### src/rtl/farm_sensor.sv
// farm_sensor: conditions the raw farm-road loop sensor for the traffic light
// controller. A two-flop synchronizer feeds a four-state FSM that debounces
// arrivals, latches the car-waiting request C and releases it once the farm
// road has had green and the loop has been clear for HOLD samples.
// Optional feature macro: CAR_COUNT_EN adds the saturating car_count output.
module farm_sensor #(
    parameter int unsigned DEBOUNCE = 4,
    parameter int unsigned HOLD     = 3
) (
    input  logic       clock,
    input  logic       reset,
    input  logic       sense,
    input  logic       FG,
    output logic       C
`ifdef CAR_COUNT_EN
    ,
    output logic [7:0] car_count
`endif
);

    if (DEBOUNCE < 1 || DEBOUNCE > 255) begin : g_bad_debounce
        $error("farm_sensor: DEBOUNCE must be in 1..255");
    end
    if (HOLD < 1 || HOLD > 255) begin : g_bad_hold
        $error("farm_sensor: HOLD must be in 1..255");
    end

    localparam logic [1:0] ST_IDLE    = 2'd0;
    localparam logic [1:0] ST_QUALIFY = 2'd1;
    localparam logic [1:0] ST_REQUEST = 2'd2;
    localparam logic [1:0] ST_SERVE   = 2'd3;

    localparam logic [7:0] DEB_LIM  = 8'(DEBOUNCE);
    localparam logic [7:0] HOLD_LIM = 8'(HOLD - 1);

    logic [1:0] sync_q;
    logic       s_sync;
    logic [1:0] state_q, state_d;
    logic [7:0] cnt_q, cnt_d;
    logic       c_q, c_d;

    // Two-flop synchronizer for the asynchronous loop-sensor level.
    always_ff @(posedge clock) begin
        // NOTE: sequential state uses non-blocking assignments so every flop
        // samples pre-edge values; blocking here would collapse the two stages.
        if (reset) begin
            sync_q <= 2'b00;
        end else begin
            sync_q <= {sync_q[0], sense};
        end
    end

    assign s_sync = sync_q[1];

    // Next-state logic: debounce in QUALIFY, hold request, gap timing in SERVE.
    always_comb begin
        // NOTE: every output of this block gets a default first, so no path
        // leaves a value unassigned and no latch is inferred.
        state_d = state_q;
        cnt_d   = cnt_q;
        c_d     = c_q;
        case (state_q)
            ST_IDLE: begin
                if (s_sync) begin
                    state_d = ST_QUALIFY;
                    cnt_d   = 8'd1;
                end
            end
            ST_QUALIFY: begin
                if (!s_sync) begin
                    state_d = ST_IDLE;
                    cnt_d   = 8'd0;
                end else if (cnt_q == DEB_LIM) begin
                    state_d = ST_REQUEST;
                    c_d     = 1'b1;
                end else begin
                    cnt_d = cnt_q + 8'd1;
                end
            end
            ST_REQUEST: begin
                // Request is latched; the loop level is ignored until served.
                if (FG) begin
                    state_d = ST_SERVE;
                    cnt_d   = 8'd0;
                end
            end
            ST_SERVE: begin
                if (!FG) begin
                    // Controller moved on; a car still present re-qualifies.
                    state_d = ST_IDLE;
                    cnt_d   = 8'd0;
                    c_d     = 1'b0;
                end else if (s_sync) begin
                    cnt_d = 8'd0;
                end else if (cnt_q == HOLD_LIM) begin
                    state_d = ST_IDLE;
                    cnt_d   = 8'd0;
                    c_d     = 1'b0;
                end else begin
                    cnt_d = cnt_q + 8'd1;
                end
            end
            default: begin
                state_d = ST_IDLE;
                cnt_d   = 8'd0;
                c_d     = 1'b0;
            end
        endcase
    end

    // FSM, shared counter and request registers.
    always_ff @(posedge clock) begin
        if (reset) begin
            state_q <= ST_IDLE;
            cnt_q   <= 8'd0;
            c_q     <= 1'b0;
        end else begin
            state_q <= state_d;
            cnt_q   <= cnt_d;
            c_q     <= c_d;
        end
    end

    assign C = c_q;

`ifdef CAR_COUNT_EN
    logic       qualify_done;
    logic [7:0] car_count_q;

    assign qualify_done = (state_q == ST_QUALIFY) && s_sync && (cnt_q == DEB_LIM);

    // Saturating count of qualified requests, cleared only by reset.
    always_ff @(posedge clock) begin
        if (reset) begin
            car_count_q <= 8'd0;
        end else if (qualify_done && (car_count_q != 8'hFF)) begin
            car_count_q <= car_count_q + 8'd1;
        end
    end

    assign car_count = car_count_q;
`endif

endmodule

### config.mk
export PLATFORM = ihp-sg13g2
export DESIGN_NAME = farm_sensor
export DESIGN_NICKNAME = d
export VERILOG_FILES = /design/src/rtl/farm_sensor.sv
export SDC_FILE = /design/constraint.sdc
export NUM_CORES = 1
export LEC_CHECK = 0
export ABC_CLOCK_PERIOD_IN_PS = 2100
export BUFFER_PORTS_ARGS = -buffer_cell sg13g2_buf_2
export CORE_MARGIN = 20
export CORE_UTILIZATION = 40
export DETAILED_ROUTE_END_ITERATION = 10
export PLACE_DENSITY = 0.64
export REMOVE_ABC_BUFFERS = 1
export SETUP_SLACK_MARGIN = 0.02
export SYNTH_ARGS = -nofsm -noshare
export SYNTH_HDL_FRONTEND = slang
export SYNTH_SLANG_ARGS = --single-unit
### constraint.sdc
create_clock -name clock -period 2.1 [get_ports clock]
set_input_delay 0.42 -clock clock [delete_from_list [all_inputs] [get_ports clock]]
set_output_delay 0.42 -clock clock [all_outputs]
set_load 0.05 [all_outputs]
### ihp-sg13g2_excerpts/config.mk
# Excerpt of ihp-sg13g2/config.mk
# A value set with ?= is a default, which the design's own settings replace.
export DONT_USE_CELLS += \
sg13g2_lgcp_1 \
sg13g2_sighold \
sg13g2_slgcp_1 \
sg13g2_dfrbp_2
export MIN_ROUTING_LAYER    ?= Metal2
export MAX_ROUTING_LAYER    ?= Metal5
### ihp-sg13g2_excerpts/tech.lef
# Excerpt of ihp-sg13g2/lef/sg13g2_tech.lef
LAYER Metal2
  TYPE ROUTING ;
  DIRECTION VERTICAL ;
  PITCH 0.48 ;
  WIDTH 0.20 ;
END Metal2
LAYER Metal3
  TYPE ROUTING ;
  DIRECTION HORIZONTAL ;
  PITCH 0.42 ;
  WIDTH 0.20 ;
END Metal3
LAYER Metal4
  TYPE ROUTING ;
  DIRECTION VERTICAL ;
  PITCH 0.48 ;
  WIDTH 0.20 ;
END Metal4
LAYER Metal5
  TYPE ROUTING ;
  DIRECTION HORIZONTAL ;
  PITCH 0.42 ;
  WIDTH 0.20 ;
END Metal5
# Excerpt of ihp-sg13g2/lef/sg13g2_stdcell.lef
SITE CoreSite
  CLASS CORE ;
  SIZE 0.48 BY 3.78 ;
END CoreSite
### ihp-sg13g2_excerpts/setRC.tcl
# Excerpt of ihp-sg13g2/setRC.tcl
# Resistance in kohm and capacitance in pF, per um of wire. Final timing uses extracted values instead.
set_layer_rc -layer Metal2 -resistance 2.53519E-03 -capacitance 1.69121E-04
set_layer_rc -layer Metal3 -resistance 1.54329E-03 -capacitance 1.82832E-04
set_layer_rc -layer Metal4 -resistance 6.31424E-04 -capacitance 1.66454E-04
set_layer_rc -layer Metal5 -resistance 6.84051E-04 -capacitance 8.57431E-05
set_wire_rc -signal -resistance 2.07259E-03 -capacitance 1.73072E-04
set_wire_rc -clock -resistance 2.48603E-03 -capacitance 1.44812E-04
### ihp-sg13g2_excerpts/cells.lib
/* Parts of the Liberty data used for synthesis and timing (excerpt, values as in the source).
   Cells: for some kinds of gate, the type with the most instances after synthesis (run 1). Some
   cells of the worst setup path after synthesis (run 1) are included. Delay tables are given for
   some arcs of that path. Other cells, attributes and tables are omitted. */
/* ihp-sg13g2/lib/sg13g2_stdcell_typ_1p20V_25C.lib */
library (sg13g2_stdcell_typ_1p20V_25C) {
  delay_model : table_lookup;
  capacitive_load_unit (1,pf);
  leakage_power_unit : "1pW";
  time_unit : "1ns";
  voltage_unit : "1V";
  nom_temperature : 25;
  nom_voltage : 1.2;
  operating_conditions (sg13g2_stdcell_typ_1p20V_25C) {
    process : 1;
    temperature : 25;
    voltage : 1.2;
  }
  lu_table_template (TIMING_DELAY_7x7ds1) {
    variable_1 : input_net_transition;
    variable_2 : total_output_net_capacitance;
  }
  cell (sg13g2_a21oi_1) {
    area : 9.072;
    cell_leakage_power : 114.477;
    pin (Y) {
      direction : "output";
      function : "!((A1*A2)+B1)";
      max_capacitance : 0.3;
    }
    pin (A1) {
      direction : "input";
      capacitance : 0.00301392;
    }
    pin (A2) {
      direction : "input";
      capacitance : 0.00304949;
    }
    pin (B1) {
      direction : "input";
      capacitance : 0.00287829;
    }
  }
  cell (sg13g2_a21oi_2) {
    area : 14.5152;
    pin (Y) {
      direction : "output";
      function : "!((A1*A2)+B1)";
      max_capacitance : 0.6;
      timing () {
        related_pin : "A2";
        timing_sense : negative_unate;
        timing_type : combinational;
        cell_fall (TIMING_DELAY_7x7ds1) {
          index_1 ("0.0186, 0.0966, 0.174, 0.3294, 0.6408, 1.263, 2.5074");
          index_2 ("0.001, 0.0468, 0.078, 0.1296, 0.216, 0.36, 0.6");
          values ( \
            "0.0407251, 0.137925, 0.202065, 0.307787, 0.48467, 0.778815, 1.269", \
            "0.0687005, 0.175312, 0.239961, 0.345859, 0.522582, 0.817359, 1.30722", \
            "0.0866366, 0.20758, 0.274904, 0.381935, 0.558917, 0.853367, 1.34405", \
            "0.11129, 0.26087, 0.336004, 0.449969, 0.630277, 0.925324, 1.41572", \
            "0.144108, 0.344108, 0.436008, 0.566609, 0.763178, 1.06845, 1.56157", \
            "0.187736, 0.467709, 0.587161, 0.751876, 0.984449, 1.32542, 1.84446", \
            "0.247789, 0.635837, 0.80511, 1.02643, 1.32488, 1.7403, 2.3329" \
          );
        }
      }
    }
    pin (A1) {
      direction : "input";
      capacitance : 0.00581304;
    }
    pin (A2) {
      direction : "input";
      capacitance : 0.00608028;
    }
    pin (B1) {
      direction : "input";
      capacitance : 0.00564011;
    }
  }
  cell (sg13g2_buf_4) {
    area : 14.5152;
    pin (X) {
      direction : "output";
      function : "A";
      max_capacitance : 1.2;
      timing () {
        related_pin : "A";
        timing_sense : positive_unate;
        timing_type : combinational;
        cell_rise (TIMING_DELAY_7x7ds1) {
          index_1 ("0.0186, 0.0966, 0.174, 0.3294, 0.6408, 1.263, 2.5074");
          index_2 ("0.001, 0.0936, 0.156, 0.2592, 0.432, 0.72, 1.2");
          values ( \
            "0.0708627, 0.146472, 0.190494, 0.262318, 0.382614, 0.582578, 0.915767", \
            "0.112562, 0.189354, 0.233147, 0.305124, 0.425221, 0.625319, 0.958699", \
            "0.142069, 0.221334, 0.264958, 0.336668, 0.456993, 0.657009, 0.989728", \
            "0.186016, 0.270647, 0.313167, 0.384914, 0.504516, 0.704125, 1.03711", \
            "0.250398, 0.343617, 0.387176, 0.458528, 0.576566, 0.774763, 1.10751", \
            "0.343592, 0.452729, 0.497676, 0.567669, 0.685707, 0.882699, 1.21466", \
            "0.476174, 0.609273, 0.659483, 0.731131, 0.84833, 1.04444, 1.3752" \
          );
        }
      }
    }
    pin (A) {
      direction : "input";
      capacitance : 0.00370215;
    }
  }
  cell (sg13g2_dfrbpq_1) {
    area : 48.9888;
    cell_leakage_power : 510.516;
    pin (Q) {
      direction : "output";
      function : "IQ";
      max_capacitance : 0.3;
    }
    pin (CLK) {
      direction : "input";
      capacitance : 0.00276968;
    }
    pin (D) {
      direction : "input";
      capacitance : 0.00141962;
    }
    pin (RESET_B) {
      direction : "input";
      capacitance : 0.00508666;
    }
    ff (IQ,IQN) {
      clear : "RESET_B'";
      clocked_on : "CLK";
      next_state : "D";
    }
  }
  cell (sg13g2_inv_1) {
    area : 5.4432;
    cell_leakage_power : 63.0032;
    pin (Y) {
      direction : "output";
      function : "!(A)";
      max_capacitance : 0.3;
    }
    pin (A) {
      direction : "input";
      capacitance : 0.00286745;
    }
  }
  cell (sg13g2_mux2_2) {
    area : 19.9584;
    pin (X) {
      direction : "output";
      function : "(!S*A0)+(S*A1)";
      max_capacitance : 0.6;
      timing () {
        related_pin : "A1";
        timing_sense : positive_unate;
        timing_type : combinational;
        cell_fall (TIMING_DELAY_7x7ds1) {
          index_1 ("0.0186, 0.0966, 0.174, 0.3294, 0.6408, 1.263, 2.5074");
          index_2 ("0.001, 0.0468, 0.078, 0.1296, 0.216, 0.36, 0.6");
          values ( \
            "0.117097, 0.20561, 0.244723, 0.305047, 0.40191, 0.561859, 0.827866", \
            "0.1503, 0.239162, 0.278747, 0.338701, 0.435686, 0.595757, 0.861901", \
            "0.178017, 0.268907, 0.308448, 0.368704, 0.465944, 0.625961, 0.892192", \
            "0.221071, 0.316842, 0.357216, 0.418024, 0.515418, 0.675721, 0.941462", \
            "0.28414, 0.390032, 0.431855, 0.493296, 0.591081, 0.751658, 1.01794", \
            "0.367274, 0.490559, 0.535376, 0.600627, 0.697972, 0.85806, 1.12451", \
            "0.484591, 0.629114, 0.680247, 0.748529, 0.849482, 1.01056, 1.27616" \
          );
        }
      }
    }
    pin (A0) {
      direction : "input";
      capacitance : 0.00277208;
    }
    pin (A1) {
      direction : "input";
      capacitance : 0.00287527;
    }
    pin (S) {
      direction : "input";
      capacitance : 0.00504218;
    }
  }
  cell (sg13g2_nor2_1) {
    area : 7.2576;
    cell_leakage_power : 82.9235;
    pin (Y) {
      direction : "output";
      function : "!(A+B)";
      max_capacitance : 0.3;
    }
    pin (A) {
      direction : "input";
      capacitance : 0.00304068;
    }
    pin (B) {
      direction : "input";
      capacitance : 0.00291906;
    }
  }
  cell (sg13g2_o21ai_1) {
    area : 9.072;
    cell_leakage_power : 126.64;
    pin (Y) {
      direction : "output";
      function : "!((A1+A2)*B1)";
      max_capacitance : 0.3;
    }
    pin (A1) {
      direction : "input";
      capacitance : 0.00337155;
    }
    pin (A2) {
      direction : "input";
      capacitance : 0.0033406;
    }
    pin (B1) {
      direction : "input";
      capacitance : 0.00320963;
    }
  }
}
# --- The excerpt's cells in the synthesized netlist (run 1) ---
synth_cells_by_type:
  columns: ["lib_cell", "count", "area_um2"]
  rows:
  - ["dfrbpq_1", 13, 636.9]
  - ["o21ai_1", 12, 108.9]
  - ["a21oi_1", 10, 90.7]
  - ["nor2_1", 6, 43.5]
  - ["inv_1", 6, 32.7]
  - ["mux2_2", 1, 20.0]
  - ["a21oi_2", 1, 14.5]
  - ["buf_4", 1, 14.5]
  - ["types not in the excerpt (23)", 53, 627.7]
  - ["total", 103, 1589.4]

# --- Slew, load and delay along the worst setup path after synthesis (run 1) ---
# OpenSTA, ideal clock, no wires.
synth_launch:
  kind: "input -> register"
  input_arrival_ns: 0.4200
synth_arcs:
  columns: ["lib_cell", "arc", "edge_in_out", "input_slew_ns", "fanout", "output_load_pF", "arc_delay_ns"]
  rows:
  - ["mux2_2", "A1 -> X", "fall -> fall", 0.0000, 4, 0.0105, 0.1275]
  - ["o21ai_1", "A2 -> Y", "fall -> rise", 0.0478, 1, 0.0039, 0.0899]
  - ["buf_4", "A -> X", "rise -> rise", 0.0786, 9, 0.0292, 0.1263]
  - ["or3_2", "B -> X", "rise -> rise", 0.0479, 1, 0.0062, 0.0958]
  - ["a21oi_2", "A2 -> Y", "rise -> fall", 0.0311, 1, 0.0014, 0.0461]
synth_capture:
  t_arrival_ns: 0.9056
  required_ns: 1.9680
  slack_ns: 1.0624

==> results.sh, run 1 <==
export IMPL_status="finished clean"
export IMPL_cts_root_buffer="buf_2"
export IMPL_nWellTaps=0
export IMPL_gp_congestion=0.484
export IMPL_htree_num_levels=1
export IMPL_startpoint="FG"
export IMPL_fin_crit_ns=1.15
export IMPL_core_area_um2=3540
export IMPL_max_clock_path_buffers=2
export IMPL_seqPwrFrac_pct=75.5
export IMPL_max_freq_mhz=872
export IMPL_seq_area_frac_synth_pct=40.1
export IMPL_post_place_ws_ns=0.781
export IMPL_relSlewSlack_pct=85.1
export IMPL_crit_fanout=8
export IMPL_drive_above_1_share_pct=11.4
export IMPL_multiInputGateArea_um2=820
export IMPL_synth_top_area_share_pct=40.1
export IMPL_grtUsageTotal_pct=3.68
export IMPL_reg2reg_to="cnt_q[2]"
export IMPL_antenna_cells=0
export IMPL_p_per_area_nw_per_um2=266
export IMPL_power_switching_mw=0.0740
export IMPL_leakage_nw=117
export IMPL_firstDrtPassIters=4
export IMPL_cts_tree="built"
export IMPL_drc=0
export IMPL_r2r_slack_ns=0.99
export IMPL_finalWirelength_um=2530
export IMPL_worst_setup_path_start_kind="input pin"
export IMPL_cap_violations=0
export IMPL_internal_power_mw=0.376
export IMPL_r2r_cells=5
export IMPL_vias_per_cell=6.20
export IMPL_critical_path_class="in -> reg"
export IMPL_hold_violations=0
export IMPL_holdBufCountCts=0
export IMPL_clkTransAtPathRegs_ns=0.07
export IMPL_critPathCapture="cnt_q[4]"
export IMPL_worst_skew_pair_late_latency_ns=0.18
export IMPL_syn_area_per_cell_um2=15.4
export IMPL_crit_chain="buf_2 -> mux2_2 -> o21ai_1 -> buf_1 -> or3_2 -> a21oi_2"
export IMPL_nets=128
export IMPL_synth_largest_area_cell="dfrbpq_1"
export IMPL_worst_setup_path_end_kind="flop"
export IMPL_antenna_left=0
export IMPL_fill_cells=231
export IMPL_die_area_um2=10600
export IMPL_slew_viol_final=0
export IMPL_drv_fanout=0
export IMPL_final_area_um2=1690
export IMPL_worst_slack_ns=0.953
export IMPL_arrival_ns=1.20
export IMPL_clock_sinks=13
export IMPL_initialDrtViolationCount=56
export IMPL_synth_area_leaders="dfrbpq_1, o21ai_1, a21oi_1"
export IMPL_fin_crit_sh_pct=54.6
export IMPL_ys_warnings_count=1
export IMPL_cts_buffers=3
export IMPL_synthToLayoutAreaGrowth_pct=6.28
export IMPL_clock_skew_ns=0.00929
export IMPL_rsz0062_at_grt="false"
export IMPL_grt_start_max_net_pins=9
export IMPL_finalSetupViolCount=0
export IMPL_synth_area_um2=1590
export IMPL_synth_cell_types=31
export IMPL_die_y_um=103
export IMPL_initial_core_util_pct=44.9
export IMPL_seq_area_um2=637
export IMPL_holdCritPathClass="reg -> reg"
export IMPL_grt_ovfl_total=0
export IMPL_io_pin_count=5
export IMPL_antenna_found_initial=0
export IMPL_die_x_um=103
export IMPL_hold_slack_ns=0.273
export IMPL_switching_share_pct=16.5
export IMPL_ys_seq_elements=13
export IMPL_hpwl_um=1930
export IMPL_ir_worst_vdd_mv=1.56
export IMPL_cts_setup_buffers=0
export IMPL_worstReg2RegStart="sync_q[1]"
export IMPL_syn_inst=103
export IMPL_comb_power_share_pct=6.0
export IMPL_routedWlPerCell_um=20.5
export IMPL_fin_tns_setup_ns=0
export IMPL_clock_power_share_pct=18.5
export IMPL_critPathMaxStageDelay_ns=0.19
export IMPL_worst_pin_slew_ns=0.374
export IMPL_grt_pass1_wl_um=4360
export IMPL_dpl_cell_area_um2=1660
export IMPL_critPathSlowestCell="buf_1"
export IMPL_row_count=15
export IMPL_io_buffers=4
export IMPL_ctsResizeCount=0
export IMPL_grt_pass1_vias=761
export IMPL_num_vias=762
export IMPL_worstPathRequired_ns=2.15
-- state kept, by name, indices dropped and copies added (netlist names) --
name and count:
cnt_q 8, state_q 2, C 1, sync_q 2
-- worst max-delay path, delay by kind of cell --
kind	cells	cell delay, ns
and+or+nand+nor	1	0.14
muxes	1	0.16
AOI/OAI and AO/OA	2	0.20
buffers and inverters	2	0.28
-- synthesized netlist by cell type --
| cell | number |
|---|---|
| or2_1 | 2 |
| nand2b_2 | 1 |
| nor4_2 | 2 |
| and2_1 | 3 |
| or3_1 | 5 |
| xnor2_1 | 1 |
| a221oi_1 | 2 |
| a21oi_1 | 10 |
| nand2_1 | 3 |
| buf_4 | 1 |
| or4_2 | 1 |
| inv_1 | 6 |
| tiehi | 1 |
| mux2_2 | 1 |
| or4_1 | 2 |
| or3_2 | 1 |
| nor2b_1 | 5 |
| a22oi_1 | 1 |
| nor2_1 | 6 |
| o21ai_1 | 12 |
| buf_1 | 1 |
| nor4_1 | 1 |
| buf_8 | 3 |
| and3_1 | 1 |
| nand3b_1 | 3 |
| dfrbpq_1 | 13 |
| nand2b_1 | 3 |
| a21oi_2 | 1 |
| nand4_1 | 3 |
| nor3_1 | 4 |
| nand3_1 | 4 |
-- power by group through the flow --
stage | logic (mW) | clock network (mW) | registers (mW)
3_3_place_gp | 0.0259 | 0 | 0.347
4_1_cts | 0.0262 | 0.0901 | 0.339
3_5_place_dp | 0.0261 | 0 | 0.347
5_1_grt | 0.0302 | 0.100 | 0.338
6_report | 0.0269 | 0.0833 | 0.340
2_1_floorplan | 0.0166 | 0 | 0.347
-- metrics by stage --
stage               utilization, %  instances  power, mW
floorplan                        -        110      0.363
global placement              46.8        119      0.373
detailed placement            46.8        119      0.373
CTS                           47.7        123      0.455
global route                  47.7        123      0.469
finish                        47.7        123      0.450
-- placed cells by master (no fill, tap or decap), types with 2 or more instances in the layout --
master    count
or2_1         2
nand3b_1      3
dfrbpq_1     13
nor3_1        4
nand4_1       3
nand2_1       3
o21ai_1      12
and2_1        3
inv_1         7
a21oi_1      10
tiehi        13
or3_1         5
nor2_1        6
nor2b_1       5
nand2b_1      3
nand3_1       4
or4_1         2
a221oi_1      2
buf_1         5
nor4_2        2
buf_2         7
-- cells by family after synthesis --
family / count (synthesis) / synth area share [%]
simple gates: 50 / 33.4
mux: 1 / 1.26
other cells: 1 / 0.457
compound gates: 26 / 16.0
xor+xnor: 1 / 0.913
flops: 13 / 40.1
buf+inv: 11 / 7.88
-- cell type report --
type / instances / share of cell area (%)
clock buffers: 3 / 1.61
clock inverters: 1 / 0.322
inverters: 6 / 1.93
multi-input cells: 78 / 48.5
flip-flops and latches: 13 / 37.7
tie cells: 13 / 5.59
repair buffers: 9 / 4.30
-- layer usage --
metal	GRT usage, %	routed length (um)	vias to the layer above
Metal5	0	0	-
Metal4	0	71	0
Metal3	5.86	1170	15
Metal2	9.32	1280	339
Metal1	-	-	408
-- worst min-delay path by stage --
stage	startpoint	endpoint	slack (ns)	cells past startpoint
after CTS	sync_q[0]	sync_q[1]	0.28	1
after detailed placement	sync_q[0]	sync_q[1]	0.26	1
after global routing	sync_q[0]	sync_q[1]	0.30	1
final	sync_q[0]	sync_q[1]	0.27	1
after global placement	sync_q[0]	sync_q[1]	0.26	1
after floorplan	sync_q[0]	sync_q[1]	0.24	1
No activity file was read; power rests on OpenSTA's default activity.
==> run 2: changes to the inputs <==
Settings changed: ABC_CLOCK_PERIOD_IN_PS 2100 to 1000, PLACE_DENSITY 0.64 to 0.66.
Clock period 2.1 ns to 1 ns, I/O delays scaled along.
==> run 2 against run 1 <==
Critical path depth is 2 lower. Register-to-register slack worse by 0.96 ns. Global-route usage is 0.27 points higher. First-iteration DRC count is 5.4% lower. Cell count is 19% higher. Worst hold slack worse by 0.10 ns. Total power is 110% higher. Largest power group unchanged. Die area stayed put.
==> results.sh, run 2 (synthesis results as in run 1) <==
export IMPL_die_area_um2=10600
export IMPL_core_area_um2=3540
export IMPL_grt_use_metal2_pct=10.2
export IMPL_firstDrtPassIters=4
export IMPL_cap_violations=0
export IMPL_grt_pass1_vias=849
export IMPL_post_place_ws_ns=0.0307
export IMPL_io_buffers=4
export IMPL_top_regs="cnt_q x8, state_q x2, sync_q x2"
export IMPL_critical_path_class="reg -> reg"
export IMPL_worst_pin_slew_ns=0.203
export IMPL_die_y_um=103
export IMPL_layout_commonest_cell="buf_1"
export IMPL_grt_ovfl_total=0
export IMPL_fin_crit_sh_pct=97.2
export IMPL_final_cells=146
export IMPL_htree_num_levels=1
export IMPL_placed_cells=135
export IMPL_antenna_found_initial=0
export IMPL_use_metal3_pct=6.17
export IMPL_clock_skew_ns=0.00720
export IMPL_r2r_slack_ns=0.03
export IMPL_final_area_um2=1900
export IMPL_holdCritPathClass="in -> reg"
export IMPL_leakage_nw=105
export IMPL_rsz0062_at_grt="true"
export IMPL_nWellTaps=0
export IMPL_drv_fanout=0
export IMPL_status="finished clean"
export IMPL_worst_slack_ns=0.0284
export IMPL_top_register="cnt_q"
export IMPL_finalSetupViolCount=0
export IMPL_slew_viol_final=0
export IMPL_die_x_um=103
export IMPL_busiest_layer="Metal2"
export IMPL_multiInputGateArea_um2=824
export IMPL_clkTransAtPathRegs_ns=0.08
export IMPL_relSlewSlack_pct=91.9
export IMPL_row_count=15
export IMPL_dpl_cell_area_um2=1790
export IMPL_gp_congestion=0.470
export IMPL_synthToLayoutAreaGrowth_pct=19.6
export IMPL_p_per_area_nw_per_um2=508
export IMPL_vias_per_cell=5.72
export IMPL_nets=151
export IMPL_cts_tree="built"
export IMPL_io_pin_count=5
export IMPL_fill_cells=228
export IMPL_drc=0
export IMPL_grt_pass1_wl_um=4770
export IMPL_fin_crit_ns=0.972
export IMPL_seqPwrFrac_pct=73.8
export IMPL_clock_sinks=13
export IMPL_routedWlPerCell_um=20.3
export IMPL_grtUsageTotal_pct=3.96
export IMPL_comb_power_share_pct=8.0
export IMPL_cts_buffers=3
export IMPL_path_buf_inv=0
export IMPL_initialDrtViolationCount=53
export IMPL_drive_above_1_share_pct=18.5
export IMPL_crit_chain="or4_1 -> nor4_2 -> o21ai_1 -> a21oi_1"
export IMPL_hpwl_um=2190
export IMPL_power_switching_mw=0.162
export IMPL_largest_register_ffs=8
export IMPL_worstPathRequired_ns=1.05
export IMPL_finalWirelength_um=2960
export IMPL_seq_area_um2=650
export IMPL_arrival_ns=1.02
export IMPL_clock_power_share_pct=18.2
export IMPL_initial_core_util_pct=44.9
export IMPL_grt_start_max_net_pins=9
export IMPL_switching_share_pct=16.7
export IMPL_crit_fanout=2
export IMPL_antenna_left=0
export IMPL_worst_setup_path_start_kind="flop"
export IMPL_cts_root_buffer="buf_2"
export IMPL_crit_family="simple AND/OR/NAND/NOR gates"
export IMPL_critPathMaxStageDelay_ns=0.23
export IMPL_max_clock_path_buffers=2
export IMPL_use_metal4_pct=0
export IMPL_postLayoutCoreUtil_pct=53.7
export IMPL_ir_worst_vdd_mv=4.34
export IMPL_worst_skew_pair_late_latency_ns=0.18
export IMPL_num_vias=835
export IMPL_hold_violations=0
export IMPL_antenna_cells=0
export IMPL_critPathSlowestCell="or4_1"
export IMPL_worst_setup_path_end_kind="flop"
export IMPL_mostFrequentLayoutCells="buf_1, tiehi, o21ai_1, a21oi_1, buf_2"
export IMPL_internal_power_mw=0.804
export IMPL_max_freq_mhz=1030
[run 2: cell types whose count changed in the layout (fill, tap and decap cells not counted), sizes merged]
cell | previous run | this run
buf | 12 | 35
[run 2: cell type report]
type                    count  share of cell area [%]
repair buffers             32                    14.1
flip-flops and latches     13                    34.2
tie cells                  13                    4.96
multi-input cells          78                    43.3
inverters                   6                    1.72
clock inverters             1                   0.286
clock buffers               3                    1.43
[run 2: worst reg2reg max path, stage delays in order, from the launching register on]
cell	delay, ns
dfrbpq_2	0.21
or4_1	0.23
nor4_2	0.22
o21ai_1	0.11
a21oi_1	0.07
[run 2: path summary, 6_finish.rpt]
kind,to,startpoint,cells past startpoint
worst max register to register,C,cnt_q[4],4
worst min register to register,sync_q[1],sync_q[0],1
worst max-delay path,C,cnt_q[4],4
worst min-delay path,sync_q[0],sense,2
[run 2: power groups by stage]
stage          logic, mW  clock network, mW  registers (mW)
4_1_cts           0.0718              0.185           0.710
5_1_grt           0.0864              0.207           0.710
3_3_place_gp      0.0703                  0           0.727
2_1_floorplan     0.0349                  0           0.728
3_5_place_dp      0.0715                  0           0.727
6_report          0.0776              0.176           0.713
[run 2: metrics by stage]
stage	hold WS (ns)	TNS, ns	power [mW]
finish	0.170	0	0.966
global route	0.157	-0.0904	1.00
global placement	0.254	0	0.797
CTS	0.159	0	0.967
detailed placement	0.256	0	0.798
floorplan	0.243	-0.305	0.763
[run 2: what timing repair did]
action,CTS,global route
pin swaps,1,13
setup buffers,0,7
setup endpoints to repair,1,9
gates resized for setup,1,9
hold buffers,0,0
[run 2: layer usage]
layer | vias to the layer above | wire length (um)
Metal1 | 453 | -
Metal2 | 372 | 1670
Metal3 | 10 | 1220
Metal4 | 0 | 71
Metal5 | - | 0
==> run 3: changes to the inputs <==
Settings changed: BUFFER_PORTS_ARGS -buffer_cell sg13g2_buf_2 to not set, CTS_BUF_LIST set to sg13g2_buf_4 sg13g2_buf_8, DONT_BUFFER_PORTS set to 1, PLACE_DENSITY 0.66 to 0.64.
==> run 3 against run 2 <==
Non-clock buffer count fell by 14. Routed wire length fell by 15%. Worst setup slack gained 0.014 ns. Die area did not move. Combinational power shrank 22%.
==> results.sh, run 3 (synthesis results as in run 1) <==
export IMPL_status="finished clean"
export IMPL_critical_path_class="reg -> reg"
export IMPL_hold_slack_ns=0.0687
export IMPL_leakage_nw=114
export IMPL_num_vias=797
export IMPL_clkTransAtPathRegs_ns=0.05
export IMPL_clock_skew_ns=0.00283
export IMPL_largest_register_ffs=8
export IMPL_postLayoutCoreUtil_pct=50.7
export IMPL_multiInputGateArea_um2=820
export IMPL_crit_family="simple AND/OR/NAND/NOR gates"
export IMPL_finalWirelength_um=2530
export IMPL_firstDrtPassIters=4
export IMPL_crit_chain="nor2b_1 -> nand3_1 -> buf_1 -> a22oi_1 -> nor3_1"
export IMPL_rsz0062_at_grt="true"
export IMPL_clock_sinks=13
export IMPL_fill_cells=215
export IMPL_cts_tree="built"
export IMPL_fin_tns_setup_ns=0
export IMPL_ir_worst_vdd_mv=5.23
export IMPL_top_regs="cnt_q x8, state_q x2, sync_q x2"
export IMPL_critPathSlowestCell="dfrbpq_1"
export IMPL_worst_setup_path_start_kind="flop"
export IMPL_worst_skew_pair_late_latency_ns=0.18
export IMPL_final_cells=132
export IMPL_placed_cells=123
export IMPL_core_area_um2=3540
export IMPL_critPathMaxStageDelay_ns=0.26
export IMPL_holdBufCountCts=0
export IMPL_final_area_um2=1790
export IMPL_die_area_um2=10600
export IMPL_wl_metal2_um=1310
export IMPL_post_place_ws_ns=0.0375
export IMPL_relSlewSlack_pct=91.2
export IMPL_gp_congestion=0.474
export IMPL_cts_buffers=3
export IMPL_io_pin_count=5
export IMPL_path_buf_inv=1
export IMPL_mostFrequentLayoutCells="tiehi, buf_1, o21ai_1, dfrbpq_1, a21oi_1"
export IMPL_row_count=15
export IMPL_dpl_cell_area_um2=1680
export IMPL_finalPower_mw=1.01
export IMPL_io_buffers=0
export IMPL_hpwl_um=1880
export IMPL_grt_pass1_wl_um=4020
export IMPL_antenna_cells=0
export IMPL_die_x_um=103
export IMPL_r2r_slack_ns=0.04
export IMPL_drive_above_1_share_pct=13.6
export IMPL_holdCritPathClass="in -> reg"
export IMPL_routedWlPerCell_um=19.2
export IMPL_grt_pass1_vias=763
export IMPL_die_y_um=103
export IMPL_drc=0
export IMPL_nWellTaps=0
export IMPL_grt_start_max_net_pins=11
export IMPL_vias_per_cell=6.04
export IMPL_worst_setup_path_end_kind="flop"
export IMPL_finalSetupViolCount=0
export IMPL_antenna_found_initial=0
export IMPL_cap_violations=0
export IMPL_synthToLayoutAreaGrowth_pct=12.8
export IMPL_wl_metal4_um=56
export IMPL_crit_fanout=7
export IMPL_max_freq_mhz=1040
export IMPL_slew_viol_final=0
export IMPL_initial_core_util_pct=44.9
export IMPL_worst_slack_ns=0.0420
export IMPL_grt_ovfl_total=0
export IMPL_seq_area_um2=642
export IMPL_worstPathRequired_ns=1.07
export IMPL_top_register="cnt_q"
export IMPL_htree_num_levels=1
export IMPL_hold_violations=0
export IMPL_arrival_ns=1.03
export IMPL_metal3_length_um=1160
export IMPL_initialDrtViolationCount=52
export IMPL_max_clock_path_buffers=2
export IMPL_fin_crit_sh_pct=95.8
export IMPL_grtUsageTotal_pct=3.30
export IMPL_p_per_area_nw_per_um2=562
export IMPL_nets=137
export IMPL_worst_pin_slew_ns=0.221
export IMPL_cts_root_buffer="buf_4"
export IMPL_antenna_left=0
export IMPL_drv_fanout=0
export IMPL_fin_crit_ns=0.958
## run 3: timing repair
item | in CTS | in global routing
resized for setup | 2 | 4
setup endpoints to repair | 2 | 11
pin swaps | 0 | 6
setup buffers | 0 | 5
## run 3: area by class of cell
cell class              count  share of cell area, %
clock buffers               3                   2.43
flip-flops and latches     13                   35.8
tie cells                  13                   5.26
clock inverters             1                  0.304
inverters                   6                   1.82
multi-input cells          78                   45.7
repair buffers             18                   8.60
## run 3: power by group
group	total, mW	switching [mW]	internal [mW]
clock network	0.230	0.116	0.114
logic	0.0606	0.0348	0.0258
registers	0.717	0.00533	0.712
## run 3: path summary, 6_finish.rpt
kind | from | to | depth (start not counted)
hold reg to reg | sync_q[0] | sync_q[1] | 1
setup reg to reg | cnt_q[1] | cnt_q[0] | 5
hold / removal | reset | state_q[1] | 1
setup / recovery | cnt_q[1] | cnt_q[0] | 5
## run 3: routing by layer
layer	vias to the layer above	share of wire, %	GRT usage (%)
Metal4	0	2.2	0
Metal3	10	46	5.56
Metal2	361	52	7.95
Metal5	-	0	0
Metal1	426	-	-
